<file path="src/rtl/elastic_pipe_pkg.sv">
// elastic_pipe shared constants and helpers.
// Occupancy width helper and drop counter limits.
package elastic_pipe_pkg;

  localparam int DROP_CNT_W = 16;
  localparam logic [DROP_CNT_W-1:0] DROP_CNT_MAX = '1;

  function automatic int occ_width(input int n);
    return $clog2(n + 1);
  endfunction

endpackage

</file>
<file path="src/rtl/elastic_pipe_stage.sv">
// elastic_pipe_stage: one valid/data register pair.
// Moves when ready; a flush clears valid and reports any loss.
module elastic_pipe_stage #(
  parameter int WIDTH = 64
) (
  input  logic             clk,
  input  logic             rst,
  input  logic             up_valid,
  input  logic [WIDTH-1:0] up_data,
  input  logic             dn_ready,
  input  logic             flush,
  output logic             valid,
  output logic [WIDTH-1:0] data,
  output logic             rdy,
  output logic             drop
);

  assign rdy  = !valid | dn_ready;
  assign drop = flush & ((valid & !rdy) | (rdy & up_valid));

  // load on ready, hold otherwise; flush clears valid
  always_ff @(posedge clk or negedge rst) begin
    if (!rst) begin
      valid <= 1'b0;
      data  <= '0;
    end else begin
      if (flush)
        valid <= 1'b0;
      else if (rdy)
        valid <= up_valid;
      if (rdy && up_valid)
        data <= up_data;
    end
  end

endmodule

</file>
<file path="src/rtl/elastic_pipe.sv">
// elastic_pipe: valid/ready pipeline with flush and occupancy.
// ELASTIC_PIPE_SKID_BUF_EN adds a skid entry ahead of stage 0.
module elastic_pipe
  import elastic_pipe_pkg::*;
#(
  parameter int WIDTH  = 64,
  parameter int STAGES = 4,
`ifdef ELASTIC_PIPE_SKID_BUF_EN
  parameter int OCC_W  = occ_width(STAGES + 1)
`else
  parameter int OCC_W  = occ_width(STAGES)
`endif
) (
  input  logic                  clk,
  input  logic                  rst,
  input  logic                  in_valid,
  output logic                  in_ready,
  input  logic [WIDTH-1:0]      in_data,
  output logic                  out_valid,
  input  logic                  out_ready,
  output logic [WIDTH-1:0]      out_data,
  input  logic [STAGES-1:0]     flush_mask,
  output logic [OCC_W-1:0]      occupancy,
  output logic [DROP_CNT_W-1:0] drop_cnt
);

  logic [STAGES-1:0]            v;
  logic [STAGES-1:0]            rdy;
  logic [STAGES-1:0]            drop;
  logic [STAGES-1:0]            up_v;
  logic [STAGES-1:0]            dn_r;
  logic [STAGES-1:0][WIDTH-1:0] d;
  logic [STAGES-1:0][WIDTH-1:0] up_d;
  logic                         s0_valid;
  logic [WIDTH-1:0]             s0_data;
  logic                         skid_drop;
  logic [OCC_W-1:0]             skid_occ;

`ifdef ELASTIC_PIPE_SKID_BUF_EN
  logic             skid_valid;
  logic [WIDTH-1:0] skid_data;

  assign in_ready  = !skid_valid;
  assign s0_valid  = skid_valid | in_valid;
  assign s0_data   = skid_valid ? skid_data : in_data;
  assign skid_drop = flush_mask[0] & !rdy[0]
                   & (skid_valid | in_valid);
  assign skid_occ  = OCC_W'(skid_valid);

  // skid catches a word stage 0 cannot take, drains first
  always_ff @(posedge clk or negedge rst) begin
    if (!rst) begin
      skid_valid <= 1'b0;
      skid_data  <= '0;
    end else begin
      if (flush_mask[0])
        skid_valid <= 1'b0;
      else if (skid_valid)
        skid_valid <= !rdy[0];
      else
        skid_valid <= in_valid & !rdy[0];
      if (!skid_valid && in_valid && !rdy[0])
        skid_data <= in_data;
    end
  end
`else
  assign in_ready  = rdy[0];
  assign s0_valid  = in_valid;
  assign s0_data   = in_data;
  assign skid_drop = 1'b0;
  assign skid_occ  = '0;
`endif

  // wire each stage to its upstream source and downstream ready
  always_comb begin
    up_v    = '0;
    up_d    = '0;
    dn_r    = '0;
    up_v[0] = s0_valid;
    up_d[0] = s0_data;
    for (int i = 1; i < STAGES; i++) begin
      up_v[i] = v[i-1];
      up_d[i] = d[i-1];
    end
    for (int i = 0; i < STAGES - 1; i++)
      dn_r[i] = rdy[i+1];
    dn_r[STAGES-1] = out_ready;
  end

  for (genvar i = 0; i < STAGES; i++) begin : g_stage
    elastic_pipe_stage #(
      .WIDTH(WIDTH)
    ) u_stage (
      .clk     (clk),
      .rst     (rst),
      .up_valid(up_v[i]),
      .up_data (up_d[i]),
      .dn_ready(dn_r[i]),
      .flush   (flush_mask[i]),
      .valid   (v[i]),
      .data    (d[i]),
      .rdy     (rdy[i]),
      .drop    (drop[i])
    );
  end

  assign out_valid = v[STAGES-1];
  assign out_data  = d[STAGES-1];

  // popcount of valid entries, skid included when present
  always_comb begin
    occupancy = skid_occ;
    for (int i = 0; i < STAGES; i++)
      occupancy = occupancy + OCC_W'(v[i]);
  end

  logic [DROP_CNT_W:0] drop_sum;
  logic [DROP_CNT_W:0] drop_nxt;

  // total losses this edge, added with saturation
  always_comb begin
    drop_sum = (DROP_CNT_W+1)'(skid_drop);
    for (int i = 0; i < STAGES; i++)
      drop_sum = drop_sum + (DROP_CNT_W+1)'(drop[i]);
    drop_nxt = {1'b0, drop_cnt} + drop_sum;
  end

  // saturating squash counter
  always_ff @(posedge clk or negedge rst) begin
    if (!rst)
      drop_cnt <= '0;
    else if (drop_nxt > {1'b0, DROP_CNT_MAX})
      drop_cnt <= DROP_CNT_MAX;
    else
      drop_cnt <= drop_nxt[DROP_CNT_W-1:0];
  end

endmodule

</file>
<file path="config.mk">
export PLATFORM = asap7
export DESIGN_NAME = elastic_pipe
export DESIGN_NICKNAME = d
export VERILOG_FILES = /design/src/rtl/elastic_pipe_pkg.sv /design/src/rtl/elastic_pipe_stage.sv /design/src/rtl/elastic_pipe.sv
export SDC_FILE = /design/constraint.sdc
export NUM_CORES = 1
export LEC_CHECK = 0
export BUFFER_PORTS_ARGS = -buffer_cell BUFx2_ASAP7_75t_R
export CORE_ASPECT_RATIO = 1.2
export CORE_MARGIN = 1
export CORE_UTILIZATION = 53
export CORNER = TC
export CTS_CLUSTER_SIZE = 25
export DETAILED_ROUTE_END_ITERATION = 10
export GPL_TIMING_DRIVEN = 0
export PLACE_DENSITY = 0.8
export SETUP_SLACK_MARGIN = 50.0
export SYNTH_ARGS = -nofsm -noshare
export SYNTH_HDL_FRONTEND = slang
export SYNTH_SLANG_ARGS = --single-unit
</file>
<file path="constraint.sdc">
# times in ps, capacitances in fF
create_clock -name clk -period 550 [get_ports clk]
set_input_delay 110 -clock clk [delete_from_list [all_inputs] [get_ports clk]]
set_output_delay 110 -clock clk [all_outputs]
set_load 1 [all_outputs]
</file>
# Word-level counts from Yosys, hierarchy flattened
# Index checks and enable logic that the tools add are counted.
# word_totals
wordCells	62
register_bits	276
# op_classes
n_bitwise	20
n_reduce_logical	16
n_mux	9
order_cmp	1
n_addsub	7
# ops
op	count
adder 16 x 4 -> 17 bit	1
> comparator 17 x 16 -> 1 bit (second input constant)	1
two-way mux 16 bit	1
AND 1 bit	12
logical NOT 1 bit	8
two-way mux 1 bit	8
OR 1 bit	8
nonzero test 2 bit	4
adder 2 x 1 -> 3 bit	2
adder 1 x 1 -> 2 bit	2
adder 3 x 1 -> 4 bit	1
logical AND 1 bit	4
adder 3 x 1 -> 3 bit	1

# Longest topological paths before layout
# Gate-level depths: netlist (run 1).
# depth
word_depth	15
mapped_depth	15
depth_no_buf	12

# By module
# A second synthesis (run 1) with hierarchy kept.
# unflattened
cells_unflattened	1278
area_unflattened_um2	194.089
# by_module_without_submodules
module	seq_area_each_um2	cells_per_inst	n_inst	area_each_um2
elastic_pipe_stage	24.640	292	4	44.688
elastic_pipe	6.065	110	1	15.338

# Worst setup path after synthesis (run 1)
# OpenSTA, ideal clock, no wires.
# synth_timing
path_kind	input -> register
startpoint	in out_ready
endpoint	reg drop_cnt[14]
t_arrival_ps	530.8
slack_ps	10.8
stages	14
cell_sequence	OR3x1 BUFx3 BUFx2 AO21x1 FAx1 INVx1 FAx1 INVx1 FAx1 INVx1 OR5x1 BUFx2 OR4x1 OA21x2
# synth_between
elab_chain_cells	14
elab_cells_between_ends	30
classes_between	4 x add/sub; 1 x order compare; 1 x mux; 20 x bitwise; 4 x reduce/logical
# synth_lines
item	line	rtl
from (decl)	elastic_pipe.sv:20	input logic out_ready,
OR 1 bit *	elastic_pipe_stage.sv:18	assign rdy = !valid | dn_ready;
OR 1 bit (3 in a row)	elastic_pipe_stage.sv:18	
logical NOT 1 bit	elastic_pipe_stage.sv:19	assign drop = flush & ((valid & !rdy) | (rdy & up_valid));
AND 1 bit	elastic_pipe_stage.sv:19	
OR 1 bit	elastic_pipe_stage.sv:19	
AND 1 bit	elastic_pipe_stage.sv:19	
adder 1 x 1 -> 2 bit	elastic_pipe.sv:124	drop_sum = drop_sum + (DROP_CNT_W+1)'(drop[i]);
adder 2 x 1 -> 3 bit	elastic_pipe.sv:124	
adder 3 x 1 -> 4 bit *	elastic_pipe.sv:124	
adder 16 x 4 -> 17 bit *	elastic_pipe.sv:125	drop_nxt = {1'b0, drop_cnt} + drop_sum;
> comparator 17 x 16 -> 1 bit	elastic_pipe.sv:132	else if (drop_nxt > {1'b0, DROP_CNT_MAX})
two-way mux 16 bit *	elastic_pipe.sv:132	
to (signal assigned)	elastic_pipe.sv:135	drop_cnt <= drop_nxt[DROP_CNT_W-1:0];
to (decl)	elastic_pipe.sv:24	output logic [DROP_CNT_W-1:0] drop_cnt
# Mark *: on every way between the ends. The rest lies on a longest branch, timed or not.
# A chain may end at the register's enable or synchronous reset.

# Worst setup path in the final report (run 1)
# layout_timing
startpoint	reg g_stage[1].u_stage.valid
endpoint	reg drop_cnt[14]
# layout_between
elab_chain_cells	13
elab_cells_between_ends	22
classes_between	4 x add/sub; 1 x order compare; 1 x mux; 13 x bitwise; 3 x reduce/logical
# layout_lines
item	line	rtl
from (decl)	elastic_pipe_stage.sv:12	output logic valid,
from (signal assigned)	elastic_pipe_stage.sv:30	valid <= up_valid;
logical NOT 1 bit	elastic_pipe_stage.sv:18	
OR 1 bit (2 in a row)	elastic_pipe_stage.sv:18	
logical NOT 1 bit	elastic_pipe_stage.sv:19	
AND 1 bit	elastic_pipe_stage.sv:19	
OR 1 bit	elastic_pipe_stage.sv:19	
AND 1 bit	elastic_pipe_stage.sv:19	
adder 1 x 1 -> 2 bit	elastic_pipe.sv:124	
adder 2 x 1 -> 3 bit *	elastic_pipe.sv:124	
adder 3 x 1 -> 4 bit *	elastic_pipe.sv:124	
adder 16 x 4 -> 17 bit *	elastic_pipe.sv:125	
> comparator 17 x 16 -> 1 bit	elastic_pipe.sv:132	
two-way mux 16 bit *	elastic_pipe.sv:132	
# Marked as above.

==> results of run 1 <==
[registers in the layout, indices dropped and copies added, names as in the netlist]
name                   cells
drop_cnt                  16
g_stage.u_stage.valid      4
g_stage.u_stage.data     256
[worst max path at each step]
| stage | startpoint | to |
|---|---|---|
| floorplan | out_ready | drop_cnt[14] |
| global placement | rst | g_stage[3].u_stage.data[30] |
| detailed placement | out_ready | drop_cnt[14] |
| CTS | g_stage[1].u_stage.valid | occupancy[2] |
| global route | g_stage[1].u_stage.valid | drop_cnt[14] |
| finish | g_stage[1].u_stage.valid | drop_cnt[14] |
[synthesized netlist by cell type]
| cell | instances |
|---|---|
| AND2x2_ASAP7_75t_R | 65 |
| AND2x4_ASAP7_75t_R | 1 |
| AND3x1_ASAP7_75t_R | 65 |
| AND4x2_ASAP7_75t_R | 1 |
| AND5x1_ASAP7_75t_R | 1 |
| AO21x1_ASAP7_75t_R | 21 |
| AO21x2_ASAP7_75t_R | 52 |
| AO31x2_ASAP7_75t_R | 1 |
| AOI21x1_ASAP7_75t_R | 130 |
| BUFx12f_ASAP7_75t_R | 3 |
| BUFx2_ASAP7_75t_R | 112 |
| BUFx3_ASAP7_75t_R | 5 |
| BUFx4f_ASAP7_75t_R | 5 |
| BUFx6f_ASAP7_75t_R | 8 |
| DFFASRHQNx1_ASAP7_75t_R | 276 |
| FAx1_ASAP7_75t_R | 4 |
| INVx1_ASAP7_75t_R | 96 |
| MAJx2_ASAP7_75t_R | 2 |
| NAND2x1_ASAP7_75t_R | 67 |
| NOR2x1_ASAP7_75t_R | 69 |
| OA21x2_ASAP7_75t_R | 71 |
| OA31x2_ASAP7_75t_R | 1 |
| OAI21x1_ASAP7_75t_R | 7 |
| OR2x2_ASAP7_75t_R | 9 |
| OR3x1_ASAP7_75t_R | 11 |
| OR4x1_ASAP7_75t_R | 7 |
| OR5x1_ASAP7_75t_R | 4 |
| TIEHIx1_ASAP7_75t_R | 1 |
| XNOR2x2_ASAP7_75t_R | 5 |
| XOR2x2_ASAP7_75t_R | 1 |
[kinds of logic after synthesis]
logic type               after synthesis
AND/OR/NAND/NOR                      300
AO/OA/AOI/OAI                        283
flip-flops                           276
buffers and inverters                229
XOR/XNOR                               6
adder cells (fa/ha/maj)                6
other                                  1
[per-layer routing]
metal / global-route usage / share of wire
M2: 0.200 / 0.33
M3: 0.199 / 0.52
M4: 0.0272 / 0.11
M5: 0.0246 / 0.039
M6: 0 / 0
M7: 0 / 0
[cell type report]
cell class,instances,area (µm²),share of cell area
Timing Repair Buffer,174,14.1,0.0647
Sequential cell,276,105,0.480
Inverter,96,4.29,0.0197
Multi-Input combinational cell,595,59.4,0.273
Tie cell,276,12.1,0.0554
Clock inverter,1,0.0729,0.000335
Buffer,133,11.5,0.0527
Clock buffer,50,7.49,0.0344
Tap cell,148,4.32,0.0198
[stage by stage]
| stage | setup WS [ps] | hold slack (ps) |
|---|---|---|
| after CTS | 51.8 | 6.49 |
| after global placement | -58.5 | 57.2 |
| final | 55.1 | 15.5 |
| after floorplan | 24.4 | 55.6 |
| after detailed placement | -29.8 | 57.8 |
| after global routing | 44.3 | 5.40 |
[power by group through the flow]
stage               Combinational (mW)  Sequential, mW  Clock (mW)
CTS                              0.366           0.750       0.453
global route                     0.388           0.756       0.474
global placement                 0.354           0.766           0
floorplan                        0.264           0.752           0
finish                           0.366           0.749       0.450
detailed placement               0.362           0.762           0
[timing repair]
| item | 4_1_cts | 5_1_grt |
|---|---|---|
| hold endpoints to repair | 0 | 1 |
| endpoints found under the setup margin | 10 | 8 |
| setup buffers | 6 | 8 |
| pin swaps | 2 | 11 |
| hold buffers | 0 | 1 |
| gates resized for setup | 7 | 7 |
[critical path: stages, from the launching register on]
cell	delay, ps
DFFASRHQNx1_ASAP7_75t_R	60
BUFx6f_ASAP7_75t_R	26
OR5x1_ASAP7_75t_R	51
BUFx6f_ASAP7_75t_R	22
INVx3_ASAP7_75t_R	8
OAI21x1_ASAP7_75t_R	12
FAx1_ASAP7_75t_R	38
INVx1_ASAP7_75t_R	20
FAx1_ASAP7_75t_R	33
INVx1_ASAP7_75t_R	25
FAx1_ASAP7_75t_R	33
INVx1_ASAP7_75t_R	20
OR5x1_ASAP7_75t_R	51
BUFx3_ASAP7_75t_R	28
OR4x1_ASAP7_75t_R	34
OA21x2_ASAP7_75t_R	18
==> results.md, run 1 <==
STA:
- On the final layout, the worst clock skew is approximately 9.0 ps.
- Setup repair after global routing could not meet its margin everywhere.
- Static timing analysis puts the maximum clock frequency at 2020 MHz.
- The final-report max-slew violation count is 0.
- The final count of hold timing violations came to 0.
- The measured slew at the worst slew-check pin is roughly 180 ps.
- Of the available clock period, the critical path in the final layout requires 0.900.
- The max-slew headroom at the worst pin is 0.422.
- Setup violations remaining at the end of the flow were counted as 0.
- The setup total negative slack is 0 ps.
- The post-layout minimum cycle time is between 400 and 500 ps.

Synth:
- The complex-gate fraction of the synthesized area is 0.172.
- The main combinational cell family by area after synthesis is compound AO/OA/AOI/OAI gates.
- The netlist uses 30 different library cells.
- The share of the Yosys chip area taken by registers is 0.583.
- The share of synthesized cell area in full adder, half adder and majority cells is 0.00601.
- The number of synthesized register bits is around 280.
- Of the total synthesized cell area, the portion taken by XOR and XNOR cells is 0.00536.
- The netlist area before placement is ~180 µm².
- The share of Yosys cell area claimed by the top area cell type is 0.583.
- The cell taking the most area after synthesis is DFFASRHQNx1_ASAP7_75t_R.
- For this run, the number of Yosys warnings is 1.
- The number of standard cells after synthesis is about 1,100.
- Of the total synthesized cell area, the portion taken by AND, OR, NAND and NOR gates is 0.148.
- Dividing the synthesized area by the synthesized cell count gives ~0.16 µm².
- After synthesis, the cell types taking the most area are DFFASRHQNx1_ASAP7_75t_R 58%, AOI21x1_ASAP7_75t_R 8.4%, BUFx2_ASAP7_75t_R 4.5%.

Clock network:
- TritonCTS built the clock tree.
- The clock-pin slew on the worst setup and hold paths is approximately 17 ps.
- The TritonCTS buffer count is 30.
- The clock passes through at most 3 buffers.
- The library cell used as clock root buffer is BUFx4_ASAP7_75t_R.
- In this run the number of H-tree levels came out at 1.
- Clock latency on the worst-skew pair, taken at its later pin, is 104 ps.
- The clock net in this run drives a total of approximately 280 sinks.

Floorplan:
- The die is about 19 µm wide.
- The floorplan step defined a die boundary enclosing 416 µm².
- The total core area is approximately 330 µm².
- For this configuration, the core starts out at a cell density of 0.537.
- The number of top-level pins is roughly 160.
- The number of cell rows is between 70 and 80.
- The chip height is about 22 µm.

Worst setup path:
- The class of the most critical setup path is flop to flop.
- Data on the critical path is required at its endpoint by 643 ps.
- The startpoint class of the critical path is a flop.
- For flop-to-flop paths, the worst setup slack is about 55 ps.
- The reg-to-reg endpoint is drop_cnt[14].
- The cell depth of the worst flop-to-flop path is 15.
- In this run the worst path has a maximum fanout of 7.
- The nature of the critical path endpoint is a flop.
- For the worst setup path, the data arrival time is between 500 and 600 ps.
- The startpoint identified for the worst register-to-register timing path is g_stage[1].u_stage.valid.

Cells and area:
- The total number of nets in the final design is roughly 1,700.
- The number of fill cells is 1,811.
- The finished cells cover about 220 µm².
- The area growth from synthesis to layout is 21.4%.
- The antenna cell count is 0.
- Leaving out fill and tap cells, the most frequent cells in the layout are 276 x DFFASRHQNx1_ASAP7_75t_R, 276 x TIEHIx1_ASAP7_75t_R, 274 x BUFx2_ASAP7_75t_R.
- The post-layout utilization of the core is 0.651.
- In the final layout, the share of cells above drive strength 1 is 0.355.
- Once layout is complete, the cells apart from fillers number about 1,700.

Min path:
- Along the worst hold path, the cell count comes to 2.
- In this run the most critical hold path is launched from flush_mask[2].
- The worst hold path terminates at g_stage[2].u_stage.valid.
- The worst hold path belongs to the class input port to flop.

Detailed routing:
- The detailed-route vias per instance is between 6 and 7.
- In the routed design, unresolved DRC markers number 0.
- The total M3 wirelength after detailed routing is roughly 1600 µm.
- Wires add up to 3070 µm.
- Once detail routing completed, the nets flagged for antenna violations numbered 0.
- The average wire length per cell after detail routing is between 1.5 and 2 µm.
- For this block, the initial DRC count from the detailed router was approximately 180.
- For this block, wires on M2 add up to around 1000 µm.
- Before antenna repair, the detailed router went through 4 iterations.
- The routed wire length on M4 is between 300 and 400 µm.
- Across all layers, the routed design uses around 11,000 vias.

Pwr:
- Overall power consumption after layout is estimated at about 1.6 mW.
- The analysis attributes to net switching a power of around 0.44 mW.
- The worst supply voltage drop on vdd is between 0.002 and 0.003 V.
- The share of total power dissipated in the clock network is 0.287.
- The power density over cell area is about 7200 nW/µm².
- The share of total power dissipated in sequential elements is 0.479.
- The switching share of power is 0.280.
- The combinational power share is 0.234.
- The internal power is roughly 1.1 mW.
- The static power due to leakage is 153 nW.

Global routing:
- The global-route wire length before repair is roughly 4900 µm.
- For this run the aggregate overflow at the end of global routing stands at 0.
- Entering global routing, the biggest net connects a little over 80 pins.
- The global-route total usage across every layer is 0.0919.
- The number of global-route vias before repair is 10,200.

Status:
- The run finished with clean final reports.

Placed design:
- Input and output buffers added on the ports amount to between 150 and 200.
- The instance area after placement is 209 µm².
- Detailed placement finished with a half-perimeter wire length of ~2300 µm.
- The placed cell count is roughly 1,700.
- The routability-driven placement congestion ratio is roughly 0.54.

Flow run:
- The tool flagged a number of max-cap violations equal to 0.
Note: power is estimated with default switching activity, not from simulation.
==> run 2: changes to the inputs <==
--- a/config.mk
+++ b/config.mk
@@ -8,12 +8,12 @@
 export BUFFER_PORTS_ARGS = -buffer_cell BUFx2_ASAP7_75t_R
 export CORE_ASPECT_RATIO = 1.2
 export CORE_MARGIN = 1
-export CORE_UTILIZATION = 53
+export CORE_UTILIZATION = 44
 export CORNER = TC
 export CTS_CLUSTER_SIZE = 25
 export DETAILED_ROUTE_END_ITERATION = 10
 export GPL_TIMING_DRIVEN = 0
-export PLACE_DENSITY = 0.8
+export PLACE_DENSITY = 0.69
 export SETUP_SLACK_MARGIN = 50.0
 export SYNTH_ARGS = -nofsm -noshare
 export SYNTH_HDL_FRONTEND = slang
==> results.md, run 2 (same netlist as run 1, synthesis figures left out) <==
STA:
- The post-layout minimum cycle time is about 490 ps.
- The highest attainable clock frequency is 2050 MHz.
- Setup repair after global routing could not meet its margin everywhere.
- Setup violations remaining at the end of the flow were counted as 0.
- The measured slew at the worst slew-check pin is 233 ps.
- The tightest hold path in the finished design has a slack of 23.6 ps.
- The final count of hold timing violations is 0.
- The final-report max-slew violation count is 0.
- The max-slew headroom at the worst pin is 0.272.
- Between clock sinks in the finished design, the worst skew comes to between 7 and 8 ps.
- The final cycle utilization of the critical path is 0.887.

Floorplan:
- The floorplan has just over 80 rows.
- The effective utilization at floorplan is 0.447.
- The overall die width is between 20 and 25 µm.
- The die is about 24 µm tall.
- Pin placement for this block handled approximately 160 I/O pins.
- The total core area is ~400 µm².
- The floorplan die area is a little under 500 µm².

Flow run:
- The tool flagged a number of max-cap violations equal to 0.

Placed design:
- Counting tap cells, the placed design contains a total of 1,696 instances.
- The instance area after placement is roughly 210 µm².
- The wire-length estimate of the detail-placed layout is 2320 µm.
- Routability-driven placement finished with a final weighted congestion of a little under 0.6.
- The count of buffers inserted at the top-level ports is about 160.

Worst setup path:
- The worst register-to-register path ends at drop_cnt[14].
- On the worst path, the slowest cell contributes a delay of between 60 and 70 ps.
- The data arrival time of the worst path is approximately 380 ps.
- The largest fanout on the critical path is 10.
- The endpoint required time on the critical path is approximately 440 ps.
- The nature of the critical path endpoint is an output pin.
- The critical path is of the flop to output pin type.
- The worst register-to-register path begins at g_stage[2].u_stage.valid.
- The worst setup path is launched from a flop.
- The cell depth of the worst flop-to-flop path is 15.
- The slowest cell on the critical path is DFFASRHQNx1_ASAP7_75t_R.
- Across all register-to-register paths, the minimum setup slack is ~65 ps.
- The most numerous cell on the critical path is BUFx6f_ASAP7_75t_R.
- The critical path goes through BUFx6f, INVx2, BUFx6f, BUFx4f, FAx1, BUFx3, OR4x1, INVx1, BUFx2.

Min path:
- The path class of the tightest hold or removal check is input port to async pin.

Cells and area:
- The area growth from synthesis to layout is 20.7%.
- The largest registers in the layout are g_stage.u_stage.data (256), drop_cnt (16), g_stage.u_stage.valid (4).
- The finished layout holds 1,732 standard cells, fillers aside.
- The antenna cell count is 0.
- g_stage.u_stage.data holds more flip-flops than any other register.
- The register with the most flip-flops in the layout has about 260 of them.
- Leaving out fill and tap cells, the most frequent cells in the layout are 276 x DFFASRHQNx1_ASAP7_75t_R, 276 x TIEHIx1_ASAP7_75t_R, 263 x BUFx2_ASAP7_75t_R.
- The total number of nets in the final design is about 1,600.
- For this run, the share of the core covered by cells in the final layout is 0.539.
- The final standard cell area without fillers is 217 µm².
- In the final layout, the share of cells above drive strength 1 is 0.343.

Global routing:
- M2 is the most crowded layer.
- The number of global-route vias before repair came to 10,100.
- Entering global routing, the biggest net connects 102 pins.
- The first global-routing pass estimated 4990 µm of wire.
- For this run, global-route usage on M2 was measured as 0.171.
- For this run the aggregate overflow at the end of global routing stands at 0.
- The global-route total usage across every layer is 0.0771.
- The M3 demand-to-capacity share in global routing is 0.165.
- In the global route stage, M4 resource usage came out at 0.0212.

Pwr:
- The register share of total power is 0.479.
- Of the total power, the share spent switching nets is 0.284.
- Of the total power, combinational logic draws 0.232.
- The power density over cell area is about 7200 nW/µm².
- The internal portion of the total power is roughly 1.1 mW.
- IR analysis of the VDD net gives a maximum drop of about 0.0028 V.
- The total net switching power is ~0.44 mW.
- The design draws between 1.5 and 2 mW.
- The share of total power dissipated in the clock network is 0.289.
- In this run the static leakage power is 152 nW.

Clock network:
- Counting the buffers created by CTS gives 16.
- The maximum number of buffers from clock root to sink is 3.
- The TritonCTS clock tree is done.
- The cell sitting at the root of the clock tree is a BUFx8_ASAP7_75t_R.
- The number of hold buffers added after CTS was 0.
- The number of clock sinks is roughly 280.
- The clock-pin slew on the worst setup and hold paths is ~17 ps.
- The later pin in the worst-skew pair is clocked with a latency of ~84 ps.
- The CTS H-tree depth is 1.

Detailed routing:
- The first detailed-routing pass took 4 iterations.
- The wire length after detailed routing is 3050 µm.
- The first routing iteration left around 210 violations.
- The average wire length per cell after detail routing is 1.76 µm.
- The total number of vias is approximately 10,000.
- For this run, design rule violations remaining after detail routing come to 0.
- The detailed-route vias per instance is approximately 6.1.
- In this run the remaining antenna-violating nets after routing total 0.

Status:
- The flow ran to the end, and the final reports show no timing, DRC or antenna violations.
==> run 2: cell types whose count changed in the layout (fill, tap and decap cells not counted), moves of 2 or more <==
cell,delta
BUFx16f_ASAP7_75t_R,+14
INVx2_ASAP7_75t_R,+2
BUFx8_ASAP7_75t_R,-28
BUFx2_ASAP7_75t_R,-11
BUFx3_ASAP7_75t_R,-6
BUFx4_ASAP7_75t_R,-3
BUFx10_ASAP7_75t_R,+2
==> run 2: per-stage QoR <==
| stage | worst slack (ps) | TNS, ps |
|---|---|---|
| 2_1_floorplan | 24.4 | 0 |
| 3_3_place_gp | -62.4 | -10691 |
| 3_5_place_dp | -38.9 | -144 |
| 4_1_cts | 51.6 | 0 |
| 5_1_grt | 46.1 | 0 |
| 6_report | 62.3 | 0 |
==> run 2: worst max-delay path by stage <==
| stage | startpoint | endpoint | cells past startpoint |
|---|---|---|---|
| CTS | g_stage[2].u_stage.valid | drop_cnt[14] | 15 |
| detailed placement | out_ready | drop_cnt[14] | 15 |
| global route | g_stage[2].u_stage.valid | drop_cnt[14] | 15 |
| floorplan | out_ready | drop_cnt[14] | 14 |
| finish | g_stage[1].u_stage.valid | occupancy[2] | 9 |
| global placement | rst | g_stage[0].u_stage.data[61] | 1 |
==> run 2: metal layers <==
layer	share of wire	wire (µm)	vias up
M1	-	-	4111
M2	0.35	1080	5840
M3	0.52	1580	453
M4	0.090	275	88
M5	0.036	111	2
M6	0	0	0
M7	0	0	-
==> run 2: timing repair <==
item,4_1_cts,5_1_grt
gates cloned,0,0
setup buffers,8,2
resized for setup,5,3
pin swaps,2,4
setup endpoints to repair,10,8
==> run 2: power groups by stage <==
stage	Sequential, mW	Clock (mW)	Combinational, mW
global placement	0.766	0	0.356
CTS	0.749	0.457	0.366
global route	0.755	0.476	0.386
floorplan	0.752	0	0.264
detailed placement	0.762	0	0.362
finish	0.748	0.451	0.362
==> run 2: critical path: cells and delay by family (launching register included) <==
kind	cells	cell delay, ps
buffers and inverters	7	149
flip-flops	1	60
adder cells (fa/ha/maj)	1	41
AND/OR/NAND/NOR	1	39
==> run 2: final cells by class <==
type                       count  area, µm²
buffer                       133       11.4
clock inverter                 2      0.481
sequential                   276        105
fill                        2133        185
timing repair buffer         168       13.2
clock buffer                  24       6.39
multi-input combinational    595       59.4
tie                          276       12.1
inverter                      96       4.23
tap                          162       4.72
==> run 3: changes to the inputs <==
--- a/config.mk
+++ b/config.mk
@@ -5,6 +5,7 @@
 export SDC_FILE = /design/constraint.sdc
 export NUM_CORES = 1
 export LEC_CHECK = 0
+export ABC_AREA = 1
 export BUFFER_PORTS_ARGS = -buffer_cell BUFx2_ASAP7_75t_R
 export CORE_ASPECT_RATIO = 1.2
 export CORE_MARGIN = 1
==> results.md, run 3 <==
Cells and area:
- The flip-flop and latch area is 105 µm².
- The largest registers in the layout are g_stage.u_stage.data (256), drop_cnt (16), g_stage.u_stage.valid (4).
- 0 antenna diodes ended up in the layout.
- In the final layout, the share of cells above drive strength 1 is 0.283.
- The final non-filler cell total is about 1,800.
- The final standard cell area without fillers is around 220 µm².
- The flip-flop count of the largest register after layout is about 260.
- The register containing the most flip-flops in the final layout is g_stage.u_stage.data.
- Summing all multi-input logic gate instances after layout gives 64.0 µm².
- In the layout the commonest cells are 276 x DFFASRHQNx1_ASAP7_75t_R, 276 x TIEHIx1_ASAP7_75t_R, 250 x BUFx2_ASAP7_75t_R.
- The number of fill cells is around 2,200.
- Relative to the synthesized area, the layout overhead comes to 20.5%.
- The final layout contains between 1,500 and 2,000 nets.

Detailed routing:
- The violation count after the first detailed-route iteration is 214.
- The first-pass iteration count of the detailed router is 3.
- Once detail routing completed, the nets flagged for antenna violations numbered 0.
- Summing over every cut layer, the via total after detailed routing is between 10,000 and 15,000.
- The sum of routed wire segments on M2 is between 1000 and 1500 µm.
- The average wire length per cell after detail routing is between 1.5 and 2 µm.
- The wire length after detailed routing is about 3300 µm.
- Dividing the detail-routed via count by the number of cells gives approximately 6.3.
- The total M3 wirelength after detailed routing is about 1700 µm.
- After detailed routing, the M4 layer carries ~250 µm of wire.
- In the routed design, unresolved DRC markers number 0.

Floorplan:
- For this configuration, the core starts out at a cell density of 0.447.
- The initialized floorplan defines 82 standard-cell rows.
- The overall die width is about 21 µm.
- The floorplan die area is between 500 and 600 µm².
- For this design the top-level I/O count stands at about 160.
- In this run the vertical extent of the chip is ~24 µm.
- The region available for standard cell placement spans between 400 and 500 µm².

STA:
- For the pin with the worst max-slew slack, the measured transition is around 240 ps.
- The final-report max-slew violation count is 0.
- The final clock skew is roughly 7 ps.
- Setup repair after global routing left no endpoint under its margin.
- For this run, the top clock speed supported by timing is slightly above 2000 MHz.
- Setup violations remaining at the end of the flow were counted as 0.
- The final count of hold timing violations is 0.
- The max-slew headroom at the worst pin is 0.238.
- Dividing the final minimum period by the clock period gives 0.884.
- Subtracting the final worst setup slack from the clock period gives 486 ps.

Clock network:
- CTS built an H-tree with a depth of 1.
- The number of clock sinks is 276.
- Counting along the longest clock path gives a buffer depth of 3.
- The worst-skew pair later-pin latency is around 84 ps.
- The library cell used as clock root buffer is BUFx8_ASAP7_75t_R.
- TritonCTS built the clock tree.
- The clock-pin slew on the worst setup and hold paths is 17 ps.
- The number of hold buffers added after CTS is 0.
- The TritonCTS buffer count is 16.

Global routing:
- The first global-routing pass estimated 5320 µm of wire.
- The number of global-route vias before repair is ~10,000.
- The maximum number of pins on one net before global-route repair is between 100 and 150.
- For this run, the total global-route usage over all layers was measured as 0.0809.
- For this run the aggregate overflow at the end of global routing stands at 0.

Synth:
- By instance count, the leading cell after synthesis is DFFASRHQNx1_ASAP7_75t_R.
- The async set or reset register ratio after synthesis is 1.00.
- Each instance of the synthesized netlist takes up on average between 0.15 and 0.2 µm².
- The share of the Yosys chip area taken by registers is 0.566.
- The most instantiated flip-flop cell in the synthesis netlist is DFFASRHQNx1_ASAP7_75t_R.
- By count the netlist is led by 276 x DFFASRHQNx1_ASAP7_75t_R, 134 x AO21x1_ASAP7_75t_R, 126 x AOI21x1_ASAP7_75t_R, 116 x NOR2x1_ASAP7_75t_R.
- DFFASRHQNx1_ASAP7_75t_R takes more of the synthesized area than any other cell.
- For this run, the number of Yosys warnings is 1.
- Synthesis instantiated 27 different standard cells from the library.
- The netlist area before placement is ~180 µm².
- The number of standard cells after synthesis is roughly 1,100.
- Yosys attributes the largest share of cell area to DFFASRHQNx1_ASAP7_75t_R 57%, AOI21x1_ASAP7_75t_R 7.9%, AO21x1_ASAP7_75t_R 6.3%.
- The share of Yosys cell area claimed by the top area cell type is 0.566.
- The number of synthesized register bits is about 280.

Status:
- The flow ran to the end, and the final reports show no timing, DRC or antenna violations.

Min path:
- The type of the worst min-delay path is input port to async pin.

Placed design:
- The count of buffers inserted at the top-level ports is 156.
- The instance area after placement is 214 µm².
- The routability-driven placement congestion ratio is ~0.58.
- The placed cell count is between 1,500 and 2,000.
- The HPWL reported at the end of detailed placement is around 2500 µm.

Worst setup path:
- The largest fanout on the critical path is 10.
- The longest individual stage delay on the worst path is about 66 ps.
- The startpoint class of the critical path is a flop.
- The slowest cell on the critical path is DFFASRHQNx1_ASAP7_75t_R.
- At the worst endpoint, the required time is around 440 ps.
- Walking the worst path, the cells encountered are INVx2, BUFx4f, BUFx6f, FAx1, BUFx3, NOR2x1, XNOR2x2, BUFx2.
- Counting cells, the worst reg-to-reg path comes to 15.
- The worst reg2reg path startpoint is g_stage[3].u_stage.valid.
- STA classifies the critical path endpoint as an output pin.
- The most critical setup path has its startpoint at g_stage[1].u_stage.valid.
- Data arrives at the worst endpoint at 376 ps.
- The class of the most critical setup path is flop to output pin.

Flow run:
- The number of max-cap violations is 0.

Pwr:
- The power density over cell area is ~7000 nW/µm².
- After layout, the design draws a total of roughly 1.5 mW.
- The worst supply voltage drop on vdd is approximately 0.0031 V.
- The static power due to leakage is about 150 nW.
==> run 3: cell types whose count changed after synthesis, sizes merged, moves of 11 or more <==
cell	delta
NOR2	+80
OAI21	+76
AO21	+62
AND2	-59
AND3	-59
NAND2	-51
OA21	-11
==> run 3: worst paths after layout <==
check / end / slack, ps
max: occupancy[1] / 64
min: drop_cnt[13] / 30
max reg2reg: drop_cnt[6] / 71
min reg2reg: g_stage[2].u_stage.data[58] / 48
max in group asynchronous: g_stage[0].u_stage.data[35] / 328
min in group clk: g_stage[0].u_stage.data[49] / 43
==> run 3: routing by layer <==
| metal | GRT usage | up-vias | part of all wire |
|---|---|---|---|
| M7 | 0 | - | 0 |
| M6 | 0 | 0 | 0 |
| M5 | 0.0205 | 0 | 0.039 |
| M4 | 0.0181 | 112 | 0.075 |
| M3 | 0.179 | 491 | 0.53 |
| M2 | 0.176 | 6201 | 0.36 |
| M1 | - | 4208 | - |
==> run 3: area by class of cell <==
cell class	count	share of cell area
tap	164	0.0215
clock inverter	5	0.00308
multi-input combinational	609	0.287
tie	276	0.0542
buffer	133	0.0558
inverter	101	0.0201
clock buffer	23	0.0272
sequential	276	0.470
timing repair buffer	173	0.0613
==> run 3: repair_timing <==
item | 4_1_cts | 5_1_grt
setup buffers | 7 | 8
resized for setup | 4 | 6
setup endpoints to repair | 18 | 11
pin swaps | 2 | 6
gates cloned | 0 | 0
==> run 3: critical path: cells and delay by family (launching register included) <==
family | cells | cell delay, ps
xor gates and xnor gates | 1 | 36
DFF | 1 | 66
and+or+nand+nor | 1 | 13
buffers and inverters | 5 | 126
adders and majority gates | 1 | 42
==> run 3: power by group <==
group	switching [mW]	leakage, nW	total (mW)	internal [mW]
registers	0.0698	49.2	0.714	0.645
clock network	0.205	9.90	0.440	0.235
logic	0.191	88.2	0.388	0.196
==> run 3: cell families (layout without fill, tap and decap cells) <==
logic type | after synthesis | after routing | share of synthesized area
compound gates | 404 | 404 | 0.229
flops | 276 | 276 | 0.566
buf+inv | 234 | 435 | 0.0885
simple gates | 194 | 194 | 0.106
xor+xnor | 7 | 7 | 0.00607
fa+ha+maj | 4 | 4 | 0.00442
other cells | 1 | 276 | 0.000237
==> run 3: through the flow <==
stage | utilization | TNS, ps | hold WS (ps) | setup slack [ps]
after floorplan | - | 0 | 54.7 | 24.7
after global placement | 0.516 | -12171 | 55.3 | -68.6
after detailed placement | 0.518 | -421 | 56.2 | -41.0
after CTS | 0.536 | 0 | 35.4 | 50.9
after global routing | 0.538 | 0 | 28.2 | 49.1
final | 0.538 | 0 | 29.6 | 63.8
